$ cat src/rtl/rv32_muldiv_pkg.sv
// Shared op encodings, FSM state type and helpers for the RV32M execute unit.
package rv32_muldiv_pkg;

  localparam logic [2:0] MUL    = 3'd0;
  localparam logic [2:0] MULH   = 3'd1;
  localparam logic [2:0] MULHSU = 3'd2;
  localparam logic [2:0] MULHU  = 3'd3;
  localparam logic [2:0] DIV    = 3'd4;
  localparam logic [2:0] DIVU   = 3'd5;
  localparam logic [2:0] REM    = 3'd6;
  localparam logic [2:0] REMU   = 3'd7;

  typedef enum logic {
    IDLE = 1'b0,
    EXEC = 1'b1
  } state_t;

  function automatic logic is_signed_div(input logic [2:0] op);
    return (op == DIV) || (op == REM);
  endfunction

  function automatic logic is_div_op(input logic [2:0] op);
    return op[2];
  endfunction

endpackage

$ cat src/rtl/rv32_divider_step.sv
// Combinational restoring shift-subtract: resolves DIV_BITS quotient bits of
// an unsigned division per call.
module rv32_divider_step #(
  parameter int XLEN     = 32,
  parameter int DIV_BITS = 1
) (
  input  logic [XLEN-1:0] rem_in,
  input  logic [XLEN-1:0] quo_in,
  input  logic [XLEN-1:0] divisor_in,
  output logic [XLEN-1:0] rem_out,
  output logic [XLEN-1:0] quo_out
);

  always_comb begin
    logic [XLEN:0]   trial;
    logic [XLEN-1:0] r;
    logic [XLEN-1:0] q;
    r     = rem_in;
    q     = quo_in;
    trial = '0;
    // quo holds the unconsumed dividend bits on top and the quotient below
    for (int i = 0; i < DIV_BITS; i++) begin
      trial = {r, q[XLEN-1]};
      q     = {q[XLEN-2:0], 1'b0};
      if (trial >= {1'b0, divisor_in}) begin
        trial = trial - {1'b0, divisor_in};
        q[0]  = 1'b1;
      end
      r = trial[XLEN-1:0];
    end
    rem_out = r;
    quo_out = q;
  end

endmodule

$ cat src/rtl/rv32_muldiv_execute.sv
// RV32M execute stage: operand forwarding, single-cycle multiply, iterative
// restoring divide and the execute/memory pipeline register.
module rv32_muldiv_execute
  import rv32_muldiv_pkg::*;
#(
  parameter int XLEN       = 32,
  parameter int NUM_BYPASS = 2,
  parameter int DIV_BITS   = 1
) (
  input  logic                       clk,
  input  logic                       reset,
  input  logic                       stall_in,
  input  logic                       flush_in,
  input  logic                       valid_in,
  input  logic                       muldiv_in,
  input  logic [2:0]                 op_in,
  input  logic [4:0]                 rs1_in,
  input  logic [4:0]                 rs2_in,
  input  logic [XLEN-1:0]            rs1_value_in,
  input  logic [XLEN-1:0]            rs2_value_in,
  input  logic [4:0]                 rd_in,
  input  logic                       rd_write_in,
  input  logic [NUM_BYPASS*5-1:0]    bypass_rd_in,
  input  logic [NUM_BYPASS-1:0]      bypass_write_in,
  input  logic [NUM_BYPASS-1:0]      bypass_flush_in,
  input  logic [NUM_BYPASS*XLEN-1:0] bypass_value_in,
  output logic                       busy_out,
  output logic                       valid_out,
  output logic [4:0]                 rd_out,
  output logic                       rd_write_out,
  output logic [XLEN-1:0]            result_out
);

  localparam int N  = XLEN / DIV_BITS;
  localparam int CW = $clog2(N + 1);
  localparam logic [XLEN-1:0] XMIN = {1'b1, {(XLEN-1){1'b0}}};

  state_t          state, state_next;
  logic [CW-1:0]   count;
  logic            start, complete, step;

  logic [XLEN-1:0] op_a, op_b;
  logic [XLEN-1:0] mag_a, mag_b;
  logic [2:0]      op_q;
  logic [XLEN-1:0] a_q, b_q;
  logic [4:0]      rd_q;
  logic            rd_write_q;
  logic [XLEN-1:0] rem_q, quo_q, dvs_q;
  logic [XLEN-1:0] rem_next, quo_next;
  logic [XLEN-1:0] result_c;

  // Lowest index wins, so walk from the top down and let later hits overwrite.
  always_comb begin
    op_a = rs1_value_in;
    op_b = rs2_value_in;
    for (int i = NUM_BYPASS - 1; i >= 0; i--) begin
      if (bypass_write_in[i] && !bypass_flush_in[i]) begin
        if (rs1_in != 5'd0 && bypass_rd_in[i*5 +: 5] == rs1_in)
          op_a = bypass_value_in[i*XLEN +: XLEN];
        if (rs2_in != 5'd0 && bypass_rd_in[i*5 +: 5] == rs2_in)
          op_b = bypass_value_in[i*XLEN +: XLEN];
      end
    end
  end

  always_comb begin
    mag_a = (is_signed_div(op_in) && op_a[XLEN-1]) ? -op_a : op_a;
    mag_b = (is_signed_div(op_in) && op_b[XLEN-1]) ? -op_b : op_b;
  end

  always_ff @(posedge clk) begin
    if (reset) state <= IDLE;
    else       state <= state_next;
  end

  always_comb begin
    state_next = state;
    case (state)
      IDLE: if (start)    state_next = EXEC;
      EXEC: if (complete) state_next = IDLE;
      default:            state_next = IDLE;
    endcase
    if (flush_in) state_next = IDLE;
  end

  always_comb begin
    start    = (state == IDLE) && valid_in && muldiv_in && !flush_in && !stall_in;
    complete = (state == EXEC) && (count == '0) && !stall_in && !flush_in;
    step     = (state == EXEC) && (count != '0) && !stall_in && !flush_in;
    busy_out = start || ((state == EXEC) && (count != '0));
  end

  rv32_divider_step #(
    .XLEN     (XLEN),
    .DIV_BITS (DIV_BITS)
  ) u_step (
    .rem_in     (rem_q),
    .quo_in     (quo_q),
    .divisor_in (dvs_q),
    .rem_out    (rem_next),
    .quo_out    (quo_next)
  );

  always_ff @(posedge clk) begin
    if (reset) begin
      count      <= '0;
      op_q       <= MUL;
      a_q        <= '0;
      b_q        <= '0;
      rd_q       <= '0;
      rd_write_q <= 1'b0;
      rem_q      <= '0;
      quo_q      <= '0;
      dvs_q      <= '0;
    end else if (start) begin
      count      <= is_div_op(op_in) ? CW'(N) : '0;
      op_q       <= op_in;
      a_q        <= op_a;
      b_q        <= op_b;
      rd_q       <= rd_in;
      rd_write_q <= rd_write_in;
      rem_q      <= '0;
      quo_q      <= mag_a;
      dvs_q      <= mag_b;
    end else if (flush_in) begin
      count <= '0;
    end else if (step) begin
      count <= count - 1'b1;
      rem_q <= rem_next;
      quo_q <= quo_next;
    end
  end

  // Product and sign correction are only consumed in the completion cycle.
  always_comb begin
    logic            a_sign, b_sign, neg_q, neg_r;
    logic [2*XLEN-1:0] a_wide, b_wide, product;
    logic [XLEN-1:0] q_res, r_res;
    a_sign  = (op_q == MUL) || (op_q == MULH) || (op_q == MULHSU);
    b_sign  = (op_q == MUL) || (op_q == MULH);
    a_wide  = {{XLEN{a_sign & a_q[XLEN-1]}}, a_q};
    b_wide  = {{XLEN{b_sign & b_q[XLEN-1]}}, b_q};
    product = a_wide * b_wide;

    neg_q = is_signed_div(op_q) && (a_q[XLEN-1] ^ b_q[XLEN-1]);
    neg_r = is_signed_div(op_q) && a_q[XLEN-1];
    q_res = neg_q ? -quo_q : quo_q;
    r_res = neg_r ? -rem_q : rem_q;
    if (b_q == '0) begin
      q_res = '1;
      r_res = a_q;
    end else if (is_signed_div(op_q) && a_q == XMIN && b_q == '1) begin
      q_res = XMIN;
      r_res = '0;
    end

    result_c = '0;
    case (op_q)
      MUL:                 result_c = product[XLEN-1:0];
      MULH, MULHSU, MULHU: result_c = product[2*XLEN-1:XLEN];
      DIV, DIVU:           result_c = q_res;
      REM, REMU:           result_c = r_res;
      default:             result_c = '0;
    endcase
  end

  always_ff @(posedge clk) begin
    if (reset) begin
      valid_out    <= 1'b0;
      rd_out       <= '0;
      rd_write_out <= 1'b0;
      result_out   <= '0;
    end else if (!stall_in) begin
      if (complete) begin
        valid_out    <= 1'b1;
        rd_out       <= rd_q;
        rd_write_out <= rd_write_q;
        result_out   <= result_c;
      end else begin
        valid_out    <= 1'b0;
        rd_write_out <= 1'b0;
      end
    end
  end

endmodule

$ cat config.mk
export PLATFORM = asap7
export DESIGN_NAME = rv32_muldiv_execute
export DESIGN_NICKNAME = d
export VERILOG_FILES = /design/src/rtl/rv32_muldiv_pkg.sv /design/src/rtl/rv32_divider_step.sv /design/src/rtl/rv32_muldiv_execute.sv
export SDC_FILE = /design/constraint.sdc
export NUM_CORES = 2
export LEC_CHECK = 0
export ABC_AREA = 1
export BUFFER_PORTS_ARGS = -buffer_cell BUFx2_ASAP7_75t_R
export CORE_MARGIN = 2.5
export CORE_UTILIZATION = 45
export CORNER = WC
export CTS_CLUSTER_SIZE = 20
export DETAILED_ROUTE_END_ITERATION = 8
export PLACE_DENSITY_LB_ADDON = 0.2
export SKIP_LAST_GASP = 1
export SLEW_MARGIN = 30
export SYNTH_ARGS = -nofsm -noshare
export SYNTH_HDL_FRONTEND = slang
export SYNTH_SLANG_ARGS = --single-unit
$ cat constraint.sdc
# times in ps, capacitances in fF
create_clock -name clk -period 2180 [get_ports clk]
set_input_delay 109 -clock clk [delete_from_list [all_inputs] [get_ports clk]]
set_output_delay 109 -clock clk [all_outputs]
set_load 0.5 [all_outputs]
# Yosys cells after proc, flatten, opt, wreduce, memory -nomap -nowiden
# Index checks and enable logic that the tools add are counted.
[op_classes] add_sub_neg=6 n_mul=1 magnitude_cmp=1 eq_ne=16 muxes=31 bitwise_logic=6 reduce_logical=47
[op_table] cell="32-bit 2-to-1 mux" n=20
[op_table] cell="32-bit negator" n=4
[op_table] cell="32-bit case mux with 4 select lines" n=1
[op_table] cell="32-bit == test, second input constant" n=2
[op_table] cell="33-bit by 33-bit multiplier with 64-bit output" n=1
[op_table] cell="33-bit by 32-bit >= comparator with 1-bit output" n=1
[op_table] cell="32-bit zero test" n=1
[op_table] cell="32-bit subtractor" n=1
[op_table] cell="6-bit 2-to-1 mux" n=4
[op_table] cell="1-bit logical AND" n=22
[op_table] cell="5-bit == test" n=4
[op_table] cell="3-bit == test, second input constant" n=6
[op_table] cell="5-bit nonzero test" n=2
[op_table] cell="2-bit OR reduction" n=4
[op_table] cell="3-bit by 2-bit == test with 1-bit output, second input constant" n=2
[op_table] cell="6-bit zero test" n=1
[op_table] cell="2-bit AND reduction" n=3
[op_table] cell="6-bit nonzero test" n=1
[op_table] cell="6-bit by 1-bit subtractor with 6-bit output, second input constant" n=1
[op_table] cell="1-bit logical OR" n=5
[op_table] cell="1-bit 2-to-1 mux" n=5
[op_table] cell="1-bit zero test" n=4
[op_table] cell="3-bit by 1-bit == test with 1-bit output, second input constant" n=1
[op_table] cell="3-bit zero test" n=1
[op_table] cell="other kinds (8)" n=11
[word_totals] reg_bits=215 output_inout_bits=40 word_cells=122

# Logic depth before layout (Yosys ltp)
[logic_depth] depth_word=9 ltp_mapped=36 mapped_depth_nobuf=33

# Cells and area by module
# Synthesis repeated with hierarchy kept, for this count alone.
[hier_totals] cells_unflattened=8271 hier_area_um2=850.189
[by_module_without_submodules] module="rv32_muldiv_execute" instances=1 cells_per_inst=7654 area_each_um2=787.582
[by_module_without_submodules] module="rv32_divider_step" instances=1 cells_per_inst=617 area_each_um2=62.607

# Least setup slack after synthesis
# No wires, ideal clock.
[synth_timing] path_kind="register -> register" startpoint="register op_q[2]" endpoint="register result_out[13]" setup_time_ps=30.0 arrival_time_ps=1630.6 required_ps=2150.0 path_slack_ps=519.4 stages_incl_launch_ff=33 n_path_buf=5 path_cell_list="DFFHQNx1 BUFx2 INVx1 AO21x1 NOR2x1 BUFx2 BUFx2 BUFx2 BUFx2 AND2x2 FAx1 INVx1 FAx1 INVx1 FAx1 XOR2x2 XNOR2x2 FAx1 INVx1 FAx1 INVx1 FAx1 INVx1 FAx1 XOR2x2 AND2x2 AND2x2 AND2x2 AOI221x1 OAI21x1 XNOR2x2 OA21x2 AOI21x1"
[synth_via] elab_chain_cells=7 word_cells_on_any_way=28 classes_between="mul: 1; eq/ne: 7; mux: 7; bitwise: 2; reduce/logical: 11"
[synth_lines] element="start, declared" line="rv32_muldiv_execute.sv:44" text="logic [2:0] op_q;"
[synth_lines] element="start signal, assigned" line="rv32_muldiv_execute.sv:117" text="op_q <= op_in;"
[synth_lines] element="branches (longest 6 deep; another with 33-bit by 33-bit multiplier with 64-bit output)"
[synth_lines] element="32-bit case mux with 4 select lines *" line="rv32_muldiv_execute.sv:158" text="case (op_q)"
[synth_lines] element="end signal, assigned" line="rv32_muldiv_execute.sv:178" text="result_out <= result_c;"
[synth_lines] element="end, declared" line="rv32_muldiv_execute.sv:31" text="output logic [XLEN-1:0] result_out"
# Every way passes the cells marked *.
# A chain may end at the register's enable or synchronous reset.

# Worst setup path after layout
[layout_timing] startpoint="register op_q[2]" endpoint="register result_out[30]"
# Same word-level chain as after synthesis.

==> run summary <==
Share of cells above drive strength 1 - 20.3%
Post-synth ARST share - 0%
Die Width - 47.4 um
Reg2reg end - result_out[30]$_SDFFE_PP0P_
Syn nets - 9032
WS Path Type - reg -> reg
Worst hold path endpoint - rd_q[2]$_SDFFE_PP0P_
Clk_skew - 10.2 ps
Remaining DRCs - 0
Gate Count Post-Synth - 7818
Via count - 60.8k
Site Rows - 156
CTS root buf - BUFx8
Sequential-to-total area share from yosys stat - 7.71%
Area growth, synth to finish - 2.25%
Yosys cell types - 43
Dpl hpwl - 20200 um
Clock Latency Late Sink - 120 ps
CTS H-tree lvls - 1
Total GRT Usage - 12.6%
Initial DRT Pass Iterations - 5
Worst Setup SP - op_q[2]$_SDFFE_PP0P_
Core ar. - 0.00178 sq mm
Setup-failing EPs final - 0
Total Nets Final - 8968
Reg2reg setup slack - 319 ps
RD Place Congestion - 0.683
Top cell type's share of synthesized area - 26.4%
Resize count post-CTS - 0
CP max-delay cell - FAx1
Crit start category - flop
Maxcap violations - 0
CP Data Required Time - 2277 ps
Total routed wirelength - 23900 um
Synth area leader - FAx1
Starting Density - 45.4%
Post-synthesis area per instance - 0.103 sq um
Reg-to-reg startpoint - op_q[2]$_SDFFE_PP0P_
TritonCTS buffer count - 15
Setup TNS Final - 0 ps
Worst path max stage delay - 176 ps
Hold_sp - rd_in[2]
Critical-path maximum fanout - 27
Fmax - 537 MHz
Post-synthesis cell area - 809 sq um
Clock Tree Buf Depth - 3
Vias in the first global route - 56.3k
Pleak - 11200 nW
Worst slew margin - 29.0%
Most used cell, CP - FAx1
Max-slew violation count - 0
CTS tree - built
Worst Path Arrival - 1958 ps
Status - completed
Pin count of the biggest net entering global routing - 55
Post-DRT Antenna Nets - 0
Die area - 0.00225 sq mm
Crit path time final - 1861 ps
Count of final hold-check violations - 0
Boundary Pins - 207
Diode count - 0
Unrepaired setup endpoints after global routing - no
Reg2Reg Depth - 28
FILL cells - 9758
#FFs+latches synth - 214
Final Util - 46.4%
Clock Pin Slew Worst Setup and Hold Paths - 23 ps
WL/cell - 2.94 um
IO Port Bufs - 206
Yosys warning count - 1
Via density - 7.46
1st-iter DRT viols - 1271
Pwr dens - 357 mW/mm^2
WHS Path Cells - 2
First-pass GRT wire length - 35000 um
Top_reg_cell synth - DFFHQNx1
Synth top area cells - FAx1 (26%), NOR2x1 (14%), INVx1 (12%), DFFHQNx1 (7.7%), XOR2x2 (7.1%)
Hold bufs inserted after CTS - 0
Global route overflow - 0
Clk sinks - 214
Worst-Margin Slew - 227 ps
Hold Crit Class - in -> reg
Setup Buffers After CTS - 0
Max VDD drop - 0.000441 V
Crit. End Element - flop
Die Y - 47.4 um
Ratio of final minimum period to clock period - 85.4%
worst max-delay path: cells and delay by family (launching register included):
family	cells	cell delay, ps
adders and majority gates	7	732
xor gates and xnor gates	2	114
buffers and inverters	6	296
DFF	1	120
AOI/OAI and AO/OA	6	220
and+or+nand+nor	7	339
registers in the layout, summed over array words and instances (netlist names), 5 cells and up:
| signal | count |
|---|---|
| a_q | 32 |
| b_q | 32 |
| quo_q | 32 |
| rem_q | 32 |
| result_out | 32 |
| dvs_q | 31 |
| count | 6 |
| rd_out | 5 |
| rd_q | 5 |
power by group:
part | internal (mW) | switching, mW
sequential | 0.0946 | 0.00580
combinational | 0.0423 | 0.0633
clock | 0.0431 | 0.0353
total | 0.180 | 0.104
cells in the mapped netlist, types with 2 or more instances:
| library cell | count |
|---|---|
| OR2x2 | 16 |
| MAJx2 | 18 |
| FAx1 | 1047 |
| AO32x1 | 53 |
| AOI21x1 | 188 |
| BUFx6f | 4 |
| AOI211x1 | 4 |
| BUFx3 | 3 |
| NOR2x1 | 1263 |
| AND5x1 | 37 |
| AOI221x1 | 6 |
| AO21x1 | 451 |
| OAI22x1 | 10 |
| AND3x1 | 117 |
| NAND2x1 | 290 |
| XOR2x1 | 4 |
| XOR2x2 | 356 |
| DFFHQNx1 | 214 |
| OR4x1 | 10 |
| OA22x2 | 51 |
| AO211x2 | 2 |
| NAND2x2 | 4 |
| AND4x1 | 42 |
| XNOR2x2 | 119 |
| AO221x1 | 11 |
| OR5x1 | 3 |
| AOI22x1 | 21 |
| NOR3x1 | 4 |
| AND2x2 | 358 |
| OAI21x1 | 115 |
| INVx2 | 2 |
| BUFx2 | 445 |
| XNOR2x1 | 3 |
| NOR2x2 | 4 |
| OA21x2 | 120 |
| INVx1 | 2240 |
| OA211x2 | 48 |
| NAND3x1 | 18 |
| AO22x1 | 72 |
| OR3x1 | 42 |
area by class of cell:
type / count / area [sq um] / share of cell area (%)
multi-input combinational: 4909 / 615 / 74.4
inverter: 2243 / 98.4 / 11.9
sequential: 214 / 63.4 / 7.66
timing repair buffer: 371 / 33.0 / 3.99
tap: 391 / 11.4 / 1.38
clock buffer: 24 / 5.80 / 0.702
clock inverter: 1 / 0.0729 / 0.00881
layout by cell type (no fill, tap or decap), drive strengths merged, types with 72 or more instances in the layout:
master and n:
NOR2 1267, AO21 451, OA21 120, AND3 118, OAI21 115, AOI21 188
FA 1047, XOR2 360, AO22 72, DFFHQN 214, BUF 395, NAND2 294
AND2 359, XNOR2 122, INV 2244
logic make-up (layout without fill, tap and decap cells):
family / after synthesis / in the layout / share of synthesized area (%)
XOR/XNOR: 482 / 482 / 9.57
flip-flops: 214 / 214 / 7.71
buffers and inverters: 2695 / 2639 / 16.2
adder cells (fa/ha/maj): 1065 / 1065 / 26.7
AND/OR/NAND/NOR: 2210 / 2210 / 24.4
AO/OA/AOI/OAI: 1152 / 1152 / 15.4
per-stage QoR:
| step | hold WS, ps | setup slack, ps | power (mW) | instances | area [sq um] |
|---|---|---|---|---|---|
| after global routing | 14.8 | 263 | 0.301 | 8153 | 827 |
| after global placement | 86.1 | 374 | 0.216 | 8073 | 812 |
| after floorplan | 81.2 | 519 | 0.197 | 7818 | 809 |
| final | 20.2 | 319 | 0.295 | 8153 | 827 |
| after detailed placement | 86.7 | 344 | 0.217 | 8096 | 816 |
| after CTS | 17.1 | 342 | 0.293 | 8121 | 822 |
worst max path at each step:
stage / endpoint / slack, ps
2_1_floorplan: result_out[13]$_SDFFE_PP0P_ / 519
3_3_place_gp: result_out[30]$_SDFFE_PP0P_ / 374
4_1_cts: result_out[30]$_SDFFE_PP0P_ / 342
3_5_place_dp: result_out[30]$_SDFFE_PP0P_ / 344
6_report: result_out[30]$_SDFFE_PP0P_ / 319
5_1_grt: result_out[30]$_SDFFE_PP0P_ / 263
metal layers:
metal	GRT usage (%)	vias up	wire, um
M2	28.4	35200	8140
M4	5.57	395	3700
M5	2.21	22	708
M1	-	20500	-
M6	0.0405	8	23
M3	24.9	4682	11300
M7	0.244	-	53
Note: power is estimated with default switching activity, not from simulation.
